--- src/rtl/mips_decode_execute_pkg.sv ---
// Shared constants and types for the MIPS decode/execute slice.
package mips_pkg;

  // Opcodes (instruction[31:26])
  localparam logic [5:0] OP_RTYPE = 6'b000000;
  localparam logic [5:0] OP_LW    = 6'b100011;
  localparam logic [5:0] OP_SW    = 6'b101011;
  localparam logic [5:0] OP_BEQ   = 6'b000100;
  localparam logic [5:0] OP_ADDI  = 6'b001000;

  // R-type funct field (instruction[5:0])
  localparam logic [5:0] FN_ADD = 6'b100000;
  localparam logic [5:0] FN_SUB = 6'b100010;
  localparam logic [5:0] FN_AND = 6'b100100;
  localparam logic [5:0] FN_OR  = 6'b100101;
  localparam logic [5:0] FN_SLT = 6'b101010;
  localparam logic [5:0] FN_NOR = 6'b100111;

  // ALUOp from the main decoder to the ALU control decoder
  typedef enum logic [1:0] {
    ALUOP_ADD   = 2'b00,
    ALUOP_SUB   = 2'b01,
    ALUOP_FUNCT = 2'b10,
    ALUOP_RSVD  = 2'b11
  } aluOp_e;

  // 4-bit ALU operation codes
  localparam logic [3:0] ALU_AND = 4'b0000;
  localparam logic [3:0] ALU_OR  = 4'b0001;
  localparam logic [3:0] ALU_ADD = 4'b0010;
  localparam logic [3:0] ALU_SUB = 4'b0110;
  localparam logic [3:0] ALU_SLT = 4'b0111;
  localparam logic [3:0] ALU_NOR = 4'b1100;
  localparam logic [3:0] ALU_INV = 4'b1111;

  // Main decoder output bundle, in datapath order
  typedef struct packed {
    logic   regDst;
    logic   aluSrc;
    logic   memToReg;
    logic   regWrite;
    logic   memRead;
    logic   memWrite;
    logic   branch;
    aluOp_e aluOp;
  } ctrl_t;

endpackage

--- src/rtl/mips_decode_execute_if.sv ---
// Bus between the ID/EX boundary and the decode/execute slice.
interface mips_decode_execute_if #(
  parameter int WIDTH = 32
);
  logic [5:0]       opcode;
  logic [5:0]       funct;
  logic [WIDTH-1:0] rs_data;
  logic [WIDTH-1:0] rt_data;
  logic [WIDTH-1:0] imm_ext;
  logic             reg_dst;
  logic             branch;
  logic             mem_read;
  logic             mem_to_reg;
  logic             mem_write;
  logic             alu_src;
  logic             reg_write;
  logic [1:0]       alu_op;
  logic [3:0]       alu_ctl;
  logic [WIDTH-1:0] result_q;
  logic             zero_q;

  modport master (
    output opcode, funct, rs_data, rt_data, imm_ext,
    input  reg_dst, branch, mem_read, mem_to_reg, mem_write, alu_src,
           reg_write, alu_op, alu_ctl, result_q, zero_q
  );

  modport slave (
    input  opcode, funct, rs_data, rt_data, imm_ext,
    output reg_dst, branch, mem_read, mem_to_reg, mem_write, alu_src,
           reg_write, alu_op, alu_ctl, result_q, zero_q
  );
endinterface

--- src/rtl/mips_decode_execute_alu.sv ---
// Combinational WIDTH-bit ALU; undefined codes yield zero.
module mips_alu_core
  import mips_pkg::*;
#(
  parameter int WIDTH = 32
) (
  input  logic signed [WIDTH-1:0] a,
  input  logic signed [WIDTH-1:0] b,
  input  logic        [3:0]       ctl,
  output logic signed [WIDTH-1:0] result,
  output logic                    zero
);

  // Operation select; add/sub wrap naturally at WIDTH bits
  always_comb begin
    result = '0;
    case (ctl)
      ALU_AND: result = a & b;
      ALU_OR:  result = a | b;
      ALU_ADD: result = a + b;
      ALU_SUB: result = a - b;
      ALU_SLT: result = {{(WIDTH-1){1'b0}}, (a < b)};
      ALU_NOR: result = ~(a | b);
      default: result = '0;
    endcase
  end

  assign zero = (result == '0);

endmodule

--- src/rtl/mips_decode_execute.sv ---
// Decode-and-execute slice: main control, ALU control, operand mux,
// ALU and a single result register feeding EX/MEM.
module mips_decode_execute
  import mips_pkg::*;
#(
  parameter int WIDTH = 32
) (
  input logic                 clk,
  input logic                 rst_n,
  mips_decode_execute_if.slave bus
);

  ctrl_t                   ctrl;
  logic [3:0]              aluCtl;
  logic signed [WIDTH-1:0] opA_p0;
  logic signed [WIDTH-1:0] opB_p0;
  logic signed [WIDTH-1:0] aluResult_p0;
  logic                    aluZero_p0;
  logic [WIDTH-1:0]        result_p1;
  logic                    zero_p1;

  // Main control decode; unknown opcodes leave every control low
  always_comb begin
    ctrl = '{default: '0, aluOp: ALUOP_ADD};
    case (bus.opcode)
      OP_RTYPE: ctrl = '{regDst: 1'b1, aluSrc: 1'b0, memToReg: 1'b0, regWrite: 1'b1,
                         memRead: 1'b0, memWrite: 1'b0, branch: 1'b0, aluOp: ALUOP_FUNCT};
      OP_LW:    ctrl = '{regDst: 1'b0, aluSrc: 1'b1, memToReg: 1'b1, regWrite: 1'b1,
                         memRead: 1'b1, memWrite: 1'b0, branch: 1'b0, aluOp: ALUOP_ADD};
      OP_SW:    ctrl = '{regDst: 1'b0, aluSrc: 1'b1, memToReg: 1'b0, regWrite: 1'b0,
                         memRead: 1'b0, memWrite: 1'b1, branch: 1'b0, aluOp: ALUOP_ADD};
      OP_BEQ:   ctrl = '{regDst: 1'b0, aluSrc: 1'b0, memToReg: 1'b0, regWrite: 1'b0,
                         memRead: 1'b0, memWrite: 1'b0, branch: 1'b1, aluOp: ALUOP_SUB};
      OP_ADDI:  ctrl = '{regDst: 1'b0, aluSrc: 1'b1, memToReg: 1'b0, regWrite: 1'b1,
                         memRead: 1'b0, memWrite: 1'b0, branch: 1'b0, aluOp: ALUOP_ADD};
      default:  ctrl = '{default: '0, aluOp: ALUOP_ADD};
    endcase
  end

  // ALU control decode; the reserved ALUOp behaves like add
  always_comb begin
    aluCtl = ALU_ADD;
    case (ctrl.aluOp)
      ALUOP_ADD:  aluCtl = ALU_ADD;
      ALUOP_SUB:  aluCtl = ALU_SUB;
      ALUOP_RSVD: aluCtl = ALU_ADD;
      ALUOP_FUNCT: begin
        case (bus.funct)
          FN_ADD:  aluCtl = ALU_ADD;
          FN_SUB:  aluCtl = ALU_SUB;
          FN_AND:  aluCtl = ALU_AND;
          FN_OR:   aluCtl = ALU_OR;
          FN_SLT:  aluCtl = ALU_SLT;
          FN_NOR:  aluCtl = ALU_NOR;
          default: aluCtl = ALU_INV;
        endcase
      end
      default:    aluCtl = ALU_ADD;
    endcase
  end

  assign bus.reg_dst    = ctrl.regDst;
  assign bus.alu_src    = ctrl.aluSrc;
  assign bus.mem_to_reg = ctrl.memToReg;
  assign bus.reg_write  = ctrl.regWrite;
  assign bus.mem_read   = ctrl.memRead;
  assign bus.mem_write  = ctrl.memWrite;
  assign bus.branch     = ctrl.branch;
  assign bus.alu_op     = ctrl.aluOp;
  assign bus.alu_ctl    = aluCtl;

  // ---- stage p0: operand select and ALU ----
  assign opA_p0 = bus.rs_data;
  assign opB_p0 = ctrl.aluSrc ? bus.imm_ext : bus.rt_data;

  mips_alu_core #(.WIDTH(WIDTH)) u_alu (
    .a      (opA_p0),
    .b      (opB_p0),
    .ctl    (aluCtl),
    .result (aluResult_p0),
    .zero   (aluZero_p0)
  );

  // ---- stage p1: EX/MEM result register ----
  // Capture result and zero flag; reset clears them asynchronously
  always_ff @(posedge clk or negedge rst_n) begin
    if (!rst_n) begin
      result_p1 <= '0;
      zero_p1   <= 1'b0;
    end else begin
      result_p1 <= aluResult_p0;
      zero_p1   <= aluZero_p0;
    end
  end

  assign bus.result_q = result_p1;
  assign bus.zero_q   = zero_p1;

endmodule

--- src/flat_wrapper.sv ---
// flat-port wrapper written by rule: the top's interface ports become plain ports
module mips_decode_execute_flat import mips_pkg::*;
#(
  parameter int WIDTH = 32
)
  (clk, rst_n, bus_opcode, bus_funct, bus_rs_data, bus_rt_data, bus_imm_ext, bus_reg_dst, bus_branch, bus_mem_read, bus_mem_to_reg, bus_mem_write, bus_alu_src, bus_reg_write, bus_alu_op, bus_alu_ctl, bus_result_q, bus_zero_q);
  mips_decode_execute_if #(.WIDTH(WIDTH)) bus_i ();
  input logic clk;
  input logic rst_n;
  input wire logic [$bits(bus_i.opcode)-1:0] bus_opcode;
  input wire logic [$bits(bus_i.funct)-1:0] bus_funct;
  input wire logic [$bits(bus_i.rs_data)-1:0] bus_rs_data;
  input wire logic [$bits(bus_i.rt_data)-1:0] bus_rt_data;
  input wire logic [$bits(bus_i.imm_ext)-1:0] bus_imm_ext;
  output wire logic [$bits(bus_i.reg_dst)-1:0] bus_reg_dst;
  output wire logic [$bits(bus_i.branch)-1:0] bus_branch;
  output wire logic [$bits(bus_i.mem_read)-1:0] bus_mem_read;
  output wire logic [$bits(bus_i.mem_to_reg)-1:0] bus_mem_to_reg;
  output wire logic [$bits(bus_i.mem_write)-1:0] bus_mem_write;
  output wire logic [$bits(bus_i.alu_src)-1:0] bus_alu_src;
  output wire logic [$bits(bus_i.reg_write)-1:0] bus_reg_write;
  output wire logic [$bits(bus_i.alu_op)-1:0] bus_alu_op;
  output wire logic [$bits(bus_i.alu_ctl)-1:0] bus_alu_ctl;
  output wire logic [$bits(bus_i.result_q)-1:0] bus_result_q;
  output wire logic [$bits(bus_i.zero_q)-1:0] bus_zero_q;
  assign bus_i.opcode = bus_opcode;
  assign bus_i.funct = bus_funct;
  assign bus_i.rs_data = bus_rs_data;
  assign bus_i.rt_data = bus_rt_data;
  assign bus_i.imm_ext = bus_imm_ext;
  assign bus_reg_dst = bus_i.reg_dst;
  assign bus_branch = bus_i.branch;
  assign bus_mem_read = bus_i.mem_read;
  assign bus_mem_to_reg = bus_i.mem_to_reg;
  assign bus_mem_write = bus_i.mem_write;
  assign bus_alu_src = bus_i.alu_src;
  assign bus_reg_write = bus_i.reg_write;
  assign bus_alu_op = bus_i.alu_op;
  assign bus_alu_ctl = bus_i.alu_ctl;
  assign bus_result_q = bus_i.result_q;
  assign bus_zero_q = bus_i.zero_q;
  mips_decode_execute #(.WIDTH(WIDTH)) u_core (.clk(clk), .rst_n(rst_n), .bus(bus_i));
endmodule
--- config.mk ---
export PLATFORM = ihp-sg13g2
export DESIGN_NAME = mips_decode_execute_flat
export DESIGN_NICKNAME = d
export VERILOG_FILES = /design/src/rtl/mips_decode_execute_pkg.sv /design/src/rtl/mips_decode_execute_if.sv /design/src/rtl/mips_decode_execute_alu.sv /design/src/rtl/mips_decode_execute.sv /design/src/flat_wrapper.sv
export SDC_FILE = /design/constraint.sdc
export NUM_CORES = 1
export LEC_CHECK = 0
export ABC_CLOCK_PERIOD_IN_PS = 4550
export BUFFER_PORTS_ARGS = -buffer_cell sg13g2_buf_2
export CORE_MARGIN = 25
export CORE_UTILIZATION = 40
export DETAILED_ROUTE_END_ITERATION = 6
export SLEW_MARGIN = 20
export SYNTH_ARGS = -nofsm -noshare
export SYNTH_HDL_FRONTEND = slang
export SYNTH_SLANG_ARGS = --single-unit
--- constraint.sdc ---
create_clock -name clk -period 4.55 [get_ports clk]
set_input_delay 0.6825 -clock clk [delete_from_list [all_inputs] [get_ports clk]]
set_output_delay 0.6825 -clock clk [all_outputs]
set_load 0.01 [all_outputs]
---- Word-level counts from Yosys, hierarchy flattened ----
Index checks and enable logic that the tools add are counted.
operators by class
  $add $sub $neg .......................... 2
  magnitude comparators ................... 1
  eq/ne operators ......................... 18
  multiplexer cells ....................... 5
  bitwise logic cells ..................... 3
  reduce and logical (&&, ||, !) cells .... 5
operators with widths
  cell                count
  $pmux 32 s6         1
  $eq 6x6->1 const B  8
  $pmux 9 s5          1
  $add 32x32->32      1
  $and 32x32->32      1
  $logic_not 32->1    1
  $lt 32x32->1        1
  $mux 32             1
  $not 32->32         1
  $or 32x32->32       1
  $sub 32x32->32      1
  $pmux 4 s6          1
  $pmux 4 s3          1
  $eq 4x3->1 const B  2
  $eq 6x3->1 const B  1
  $eq 6x4->1 const B  1
  $logic_not 6->1     1
  $eq 2x2->1 const B  2
  $eq 4x1->1 const B  1
  $eq 4x2->1 const B  1
  $eq 4x4->1 const B  1
  $logic_not 4->1     1
  $eq 2x1->1 const B  1
  $logic_not 2->1     1
  $reduce_or 2->1     1
word-level totals
  flip-flop bits (word level) ............. 33
  input port bits ......................... 110
  output and inout port bits .............. 46
  logic and storage cells ................. 36

---- Logic depth before layout (Yosys ltp) ----
Gate-level depths: netlist of the first run.
  word-level depth ........................ 8
  mapped depth ............................ 25

---- By module ----
A second synthesis of the first run with hierarchy kept.
second synthesis, totals
  cell total of the unflattened synthesis .. 1,170
  area, all modules ....................... 12,929.8 sq um
modules (own cells, without submodules)
  module               times used  cells each  area an instance (sq um)  seq. area each (sq um)
  mips_alu_core        1           1,068       10,277.1                  0.0
  mips_decode_execute  1           102         2,652.7                   1,616.6

---- Worst setup path before layout of the first run ----
Ideal clock, no wire load.
  path kind ............................... input -> register
  start ................................... input port bus_opcode[5]
  end ..................................... register u_core.zero_p1, in the netlist u_core.bus.zero_q
  library setup time ...................... 0.134 ns
  data arrival time ....................... 3.339 ns
  data required time ...................... 4.416 ns
  slack ................................... 1.076 ns
  stages .................................. 22
  buffers on the path ..................... 4
  path through ............................ or3_1 -> o21ai_1 -> buf_4 -> buf_8 -> nand3_1 -> and2_1 -> buf_4 -> o21ai_1 -> nand4_1 -> a221oi_1 -> nor3_2 -> a221oi_1 -> buf_2 -> a221oi_1 -> nor3_2 -> a21oi_2 -> a21oi_2 -> a221oi_1 -> nand2b_2 -> or4_1 -> or4_1 -> nor4_2
on the way
  longest elaborated chain between the ends .. 8
  elaborated cells on any way between the ends .. 27
ends and longest elaborated chain
  what                                                    line                           source
  start: declaration                                      flat_wrapper.sv:10             input wire logic [$bits(bus_i.opcode)-1:0] bus_opcode;
  $eq 6x4->1, or another cell as far along                mips_decode_execute.sv:25      case (bus.opcode)
  $pmux 9 s5 *                                            mips_decode_execute.sv:25
  branches (longest 4 deep; another with $sub 32x32->32)  -
  $pmux 32 s6 *                                           mips_decode_execute_alu.sv:17  case (ctl)
  via u_core.aluResult_p0[27]                             mips_decode_execute.sv:17      logic signed [WIDTH-1:0] aluResult_p0;
  $logic_not 32->1 *                                      mips_decode_execute_alu.sv:28  assign zero = (result == '0);
  via u_core.aluZero_p0                                   mips_decode_execute.sv:18      logic aluZero_p0;
  end signal: assignment                                  mips_decode_execute.sv:92      zero_p1 <= aluZero_p0;
  end: declaration                                        mips_decode_execute.sv:20      logic zero_p1;
Mark *: on every way through the listed nets, which the timed path passes.

---- Worst setup path in the final report of the first run ----
  start ................................... input port bus_opcode[0]
  end ..................................... register u_core.zero_p1, in the netlist u_core.bus.zero_q
Same word-level chain as after synthesis.

==> results of run 1 <==
==> through the flow <==
stage | hold slack (ns) | cells | cell area (um2)
floorplan | 0.7795 | 1110 | 11900
global placement | 0.8952 | 1216 | 12870
detailed placement | 0.9059 | 1216 | 12870
CTS | 0.7149 | 1232 | 13120
global route | 0.7173 | 1232 | 13120
finish | 0.7222 | 1232 | 13120
==> where the power goes <==
group / total [W] / internal [W] / switching, W
registers: 0.000474 / 0.000465 / 0.00000871
clock network: 0.000248 / 0.000150 / 0.0000978
logic: 0.000540 / 0.000218 / 0.000322
total: 0.00126 / 0.000833 / 0.000429
==> final cells by class <==
cell class	count	area share (%)
Sequential cell	33	12.33
Clock inverter	7	0.2905
Inverter	54	2.282
Multi-Input combinational cell	916	69.53
Clock buffer	9	1.618
Timing Repair Buffer	213	13.96
==> path summary, 6_finish.rpt <==
path	end	slack (ns)	cells past startpoint
setup / recovery	u_core.bus.zero_q	0.41	20
hold / removal	u_core.bus.result_q[2]	0.72	1
max in group asynchronous	u_core.bus.result_q[15]	3.03	4
min in group clk	u_core.bus.result_q[26]	0.82	3
==> kinds of logic after synthesis <==
family | synth area share, %
AOI/OAI and AO/OA | 31.26
and+or+nand+nor | 37.05
xor gates and xnor gates | 5.736
muxes | 2.609
DFF | 13.59
buffers and inverters | 9.748
==> cell usage in the layout, fill, tap and decap left out, types with 15 or more instances in the layout <==
master,count
a21o_1,48
and2_1,40
and3_1,17
nor2b_1,17
xnor2_1,41
nand2b_1,27
or2_1,17
nand4_1,19
o21ai_1,117
nand2_1,106
nand3_1,46
mux2_1,15
inv_1,60
a22oi_1,33
a221oi_1,48
nor2_1,114
buf_1,56
buf_2,157
nor3_1,53
a21oi_1,103
dfrbpq_1,33
==> sequential cells by signal, summed over array words and instances, names as in the netlist <==
register,cells
u_core.bus.result_q,32
u_core.bus.zero_q,1
==> per-layer routing <==
| layer | vias to the layer above | wire (um) | GRT usage, % |
|---|---|---|---|
| Metal3 | 346 | 16950 | 15.95 |
| Metal1 | 4176 | - | - |
| Metal5 | - | 43 | 0 |
| Metal4 | 4 | 2480 | 0.7535 |
| Metal2 | 3911 | 17530 | 22.98 |
==> flow_summary.json, run 1 <==
{
  "drive_above_1_share_pct": 14.53,
  "antenna_cells": 0,
  "syn_area_um2": 11900,
  "seq_area_frac_synth_pct": 13.59,
  "cp.arrival_ns": 4.17,
  "setup_ws_ns": 0.4146,
  "grt_max_degree": 9,
  "critPathMaxStageDelay_ns": 0.35,
  "power_density_nw_per_um2": 96.25,
  "wl_per_cell_um": 30.04,
  "cts_inserted_buffers": 9,
  "area.growth.synth_to_final_pct": 10.27,
  "drc": 0,
  "vias_per_cell": 6.848,
  "final_nets": 1337,
  "cts-resized-gates": 0,
  "grt_pass1_vias": 8159,
  "cts_htree_levels": 3,
  "synthTopCellsByCount": "o21ai_1 (117), nor2_1 (114), nand2_1 (106), a21oi_1 (103), buf_1 (90)",
  "grt_pass1_wl_um": 55550,
  "fp.dieW_um": 222.4,
  "critPathLaunch": "bus_opcode[0]",
  "cp.required_ns": 4.59,
  "multi_input_area_um2": 9119,
  "core_um2": 29230,
  "yosys.area.top_type": "dfrbpq_1",
  "postSynthAreaPerCell_um2": 10.72,
  "clk_path_buf_depth": 2,
  "ys_warn_count": 1,
  "max_cap_viol_count": 0,
  "cts_setup_buffers": 0,
  "synth_nets": 1220,
  "drtIter0Drc": 608,
  "antenna_found_initial": 0,
  "dr.pass1.iters": 5,
  "fmax_mhz": 241.8,
  "cts.clk_slew.worst_paths_ns": 0.03,
  "fillers": 1921,
  "rsz0062_at_grt": "no",
  "cts_tree": "built",
  "setup_viol": 0,
  "synth.distinct_cells": 38,
  "max_slew.worst_pin.slew_ns": 0.6857,
  "slew_viol_final": 0,
  "tap-cell-count": 0,
  "synthFlopType": "dfrbpq_1",
  "die_h_um": 222.4,
  "ir_drop_mv": 2.159,
  "grtUsageTotal_pct": 9.719,
  "port_buffers": 155,
  "cp_top_family": "compound AO/OA/AOI/OAI gates",
  "seq_area_um2": 1617,
  "path_cells": "buf_2, and2_1, a22oi_1, buf_2, o21ai_1, and2_1, o21ai_1, nand4_1, a221oi_1, nor3_2, a221oi_1, a221oi_1, nor3_2, a21oi_2, a21oi_2, a221oi_1, nand2b_2, or4_1, or4_1, nor4_2",
  "layout_min_cycle_time_ns": 4.135,
  "fp-row-count": 45,
  "die_area_um2": 49480,
  "synth_top_area_share_pct": 13.59,
  "slew_headroom_pct": 72.65,
  "hold_path.class": "primary input to asynchronous set/reset pin",
  "hold_viol_final": 0,
  "via_count": 8437,
  "path_class": "primary input to flip-flop",
  "fin_util_pct": 44.87,
  "start_kind": "primary input",
  "dpl.hpwl_um": 31440,
  "clkSinkCount": 33,
  "place_congestion": 0.5673,
  "postCtsHoldBufs": 0,
  "p_leak_nw": 1050,
  "crit_path_max_fanout": 8,
  "cts_root_buffer": "buf_8",
  "yosysMostFrequentCell": "o21ai_1",
  "start_util_pct": 40.70,
  "outcome": "completed",
  "power_w": 0.001262,
  "drt-total-wl_um": 37010,
  "fanout_violations": 0,
  "ios": 156,
  "period_share_pct": 90.89,
  "crit_path_top_delay_cell": "a221oi_1",
  "end_kind": "flip-flop",
  "ys_ff_latch": 33,
  "crit_top_cell": "a221oi_1",
  "grt-ovfl-total": 0,
  "worstPathBufferInverterCount": 2,
  "fin_tns_setup_ns": 0,
  "ant_nets": 0,
  "pre_cts_ws_ns": 0.2622,
  "synthCells": 1110,
  "synth.area.top_cells": "dfrbpq_1 (14%), o21ai_1 (8.9%), a21oi_1 (7.9%)"
}
Note: power is estimated with default switching activity, not from simulation.
==> run 2, diff against run 1 <==
ABC_CLOCK_PERIOD_IN_PS = 3500   (was 4550)
clock period = 3.5 ns   (was 4.55 ns; I/O delays follow)
==> run 2 against run 1 <==
Effect of this change:
- sequential cell count stayed put
- power increased by 39%
- sequential power grew 30%
- final cell count grew 17%
- sequential share of layout area down 1.5 points
- via count is 9.4% higher
- largest cell class unchanged
==> flow_summary.json, run 2 (synthesized netlist as in run 1, its figures left out) <==
{
  "wl_per_cell_um": 26.68,
  "place_congestion": 0.5504,
  "drive_above_1_share_pct": 15.04,
  "ios": 156,
  "pwr-share-clk_pct": 18.5,
  "wl_metal3_um": 17520,
  "outcome": "completed",
  "layout_min_cycle_time_ns": 3.405,
  "cts_tree": "built",
  "worst_hold_slack_ns": 0.5436,
  "slew_viol_final": 0,
  "dpl.hpwl_um": 33040,
  "rsz0062_at_grt": "yes",
  "hold_path.class": "primary input to asynchronous set/reset pin",
  "antenna_cells": 0,
  "cts_inserted_buffers": 9,
  "ant_nets": 0,
  "slew_headroom_pct": 83.55,
  "start_util_pct": 40.70,
  "vias_per_cell": 6.394,
  "port_buffers": 155,
  "clk_path_buf_depth": 2,
  "grt_pass1_vias": 8908,
  "setup_viol": 0,
  "end_kind": "flip-flop",
  "fp-row-count": 45,
  "path_class": "primary input to flip-flop",
  "largest_reg_flops": 32,
  "crit_path_max_fanout": 6,
  "antenna_found_initial": 0,
  "power_density_nw_per_um2": 117.8,
  "final_common_cell": "buf_1",
  "start_kind": "primary input",
  "via_count": 9226,
  "cp.required_ns": 3.53,
  "cts_htree_levels": 3,
  "dpl_cell_area_um2": 14430,
  "drt-metal2-wl_um": 18460,
  "grt_pass1_wl_um": 58170,
  "dr.pass1.iters": 5,
  "cp.arrival_ns": 3.44,
  "fanout_violations": 0,
  "fmax_mhz": 293.7,
  "max_slew.worst_pin.slew_ns": 0.4126,
  "core_um2": 29230,
  "drtIter0Drc": 704,
  "fp.dieW_um": 222.4,
  "cts_root_buffer": "buf_8",
  "final_nets": 1548,
  "hold_viol_final": 0,
  "p_leak_nw": 952.8,
  "grt-ovfl-total": 0,
  "fin_area_um2": 14910,
  "wl_metal4_um": 2499,
  "max_cap_viol_count": 0,
  "clkSinkCount": 33,
  "fin_tns_setup_ns": 0,
  "drt-total-wl_um": 38500,
  "period_share_pct": 97.29,
  "drc": 0,
  "p_sw_share_pct": 33.99,
  "area.growth.synth_to_final_pct": 25.32,
  "postCtsHoldBufs": 0,
  "ir_drop_mv": 2.096,
  "p_seq_share_pct": 35.1,
  "die_h_um": 222.4,
  "p_sw_w": 0.0005967,
  "mostFrequentLayoutCells": "buf_1 (245), buf_2 (169), o21ai_1 (117)",
  "intPower_w": 0.001158,
  "combPwrFrac_pct": 46.5,
  "die_area_um2": 49480,
  "grt_max_degree": 9,
  "power_w": 0.001756,
  "grtUsageTotal_pct": 10.09,
  "cts.clk_slew.worst_paths_ns": 0.03,
  "tap-cell-count": 0
}
## run 2: cell types whose count changed in the layout (fill, tap and decap cells not counted), sizes merged
| cell | change |
|---|---|
| buf | +211 |
## run 2: worst max-delay path, stage by stage
cell,delay [ns]
buf_2,0.07
or3_1,0.10
o21ai_1,0.06
buf_2,0.11
buf_8,0.10
a22oi_1,0.07
a22oi_1,0.16
buf_1,0.11
o21ai_1,0.11
nand4_1,0.21
a221oi_1,0.19
buf_2,0.13
nor3_2,0.05
a221oi_1,0.14
buf_2,0.14
a221oi_1,0.11
nor3_2,0.17
xnor2_1,0.10
a221oi_1,0.17
o21ai_1,0.10
or4_1,0.22
or4_1,0.21
nor4_2,0.09
## run 2: final cells by class
class / count / area [um2]
Fill cell: 1873 / 14320
Clock buffer: 9 / 212.3
Timing Repair Buffer: 424 / 3520
Multi-Input combinational cell: 916 / 9219
Sequential cell: 33 / 1617
Clock inverter: 7 / 38.10
Inverter: 54 / 301.2
## run 2: repair_timing
action,in CTS,in global routing
setup endpoints to repair,0,4
setup buffers,0,12
endpoints found under the hold margin,0,0
resized for setup,0,22
## run 2: through the flow
stage	util, %	cells	worst slack (ns)
2_1_floorplan	-	1110	0.1839
4_1_cts	50.23	1431	0.004260
6_report	51.00	1443	0.09495
3_5_place_dp	49.37	1415	-0.1816
5_1_grt	51.00	1443	-0.09569
3_3_place_gp	49.37	1415	-0.1122
## run 2: routing by layer
layer   global-route usage [%]  up-vias  share of wire [%]
Metal4                  0.4665        6                6.5
Metal3                   16.62      370                 45
Metal5                       0        -              0.057
Metal2                   24.09     4244                 48
Metal1                       -     4606                  -
## run 2: final timing paths
kind	end	startpoint	cells past startpoint
max	u_core.bus.zero_q	bus_opcode[0]	23
max in group asynchronous	u_core.bus.result_q[12]	rst_n	4
min	u_core.bus.result_q[0]	rst_n	1
min in group clk	u_core.bus.result_q[26]	bus_rs_data[26]	4
## run 2: power by group through the flow
stage | Combinational (W) | Sequential (W) | Clock, W
2_1_floorplan | 0.000451 | 0.000638 | 0
3_3_place_gp | 0.000774 | 0.000619 | 0
3_5_place_dp | 0.000783 | 0.000620 | 0
4_1_cts | 0.000786 | 0.000616 | 0.000330
5_1_grt | 0.000890 | 0.000619 | 0.000350
6_report | 0.000816 | 0.000616 | 0.000324
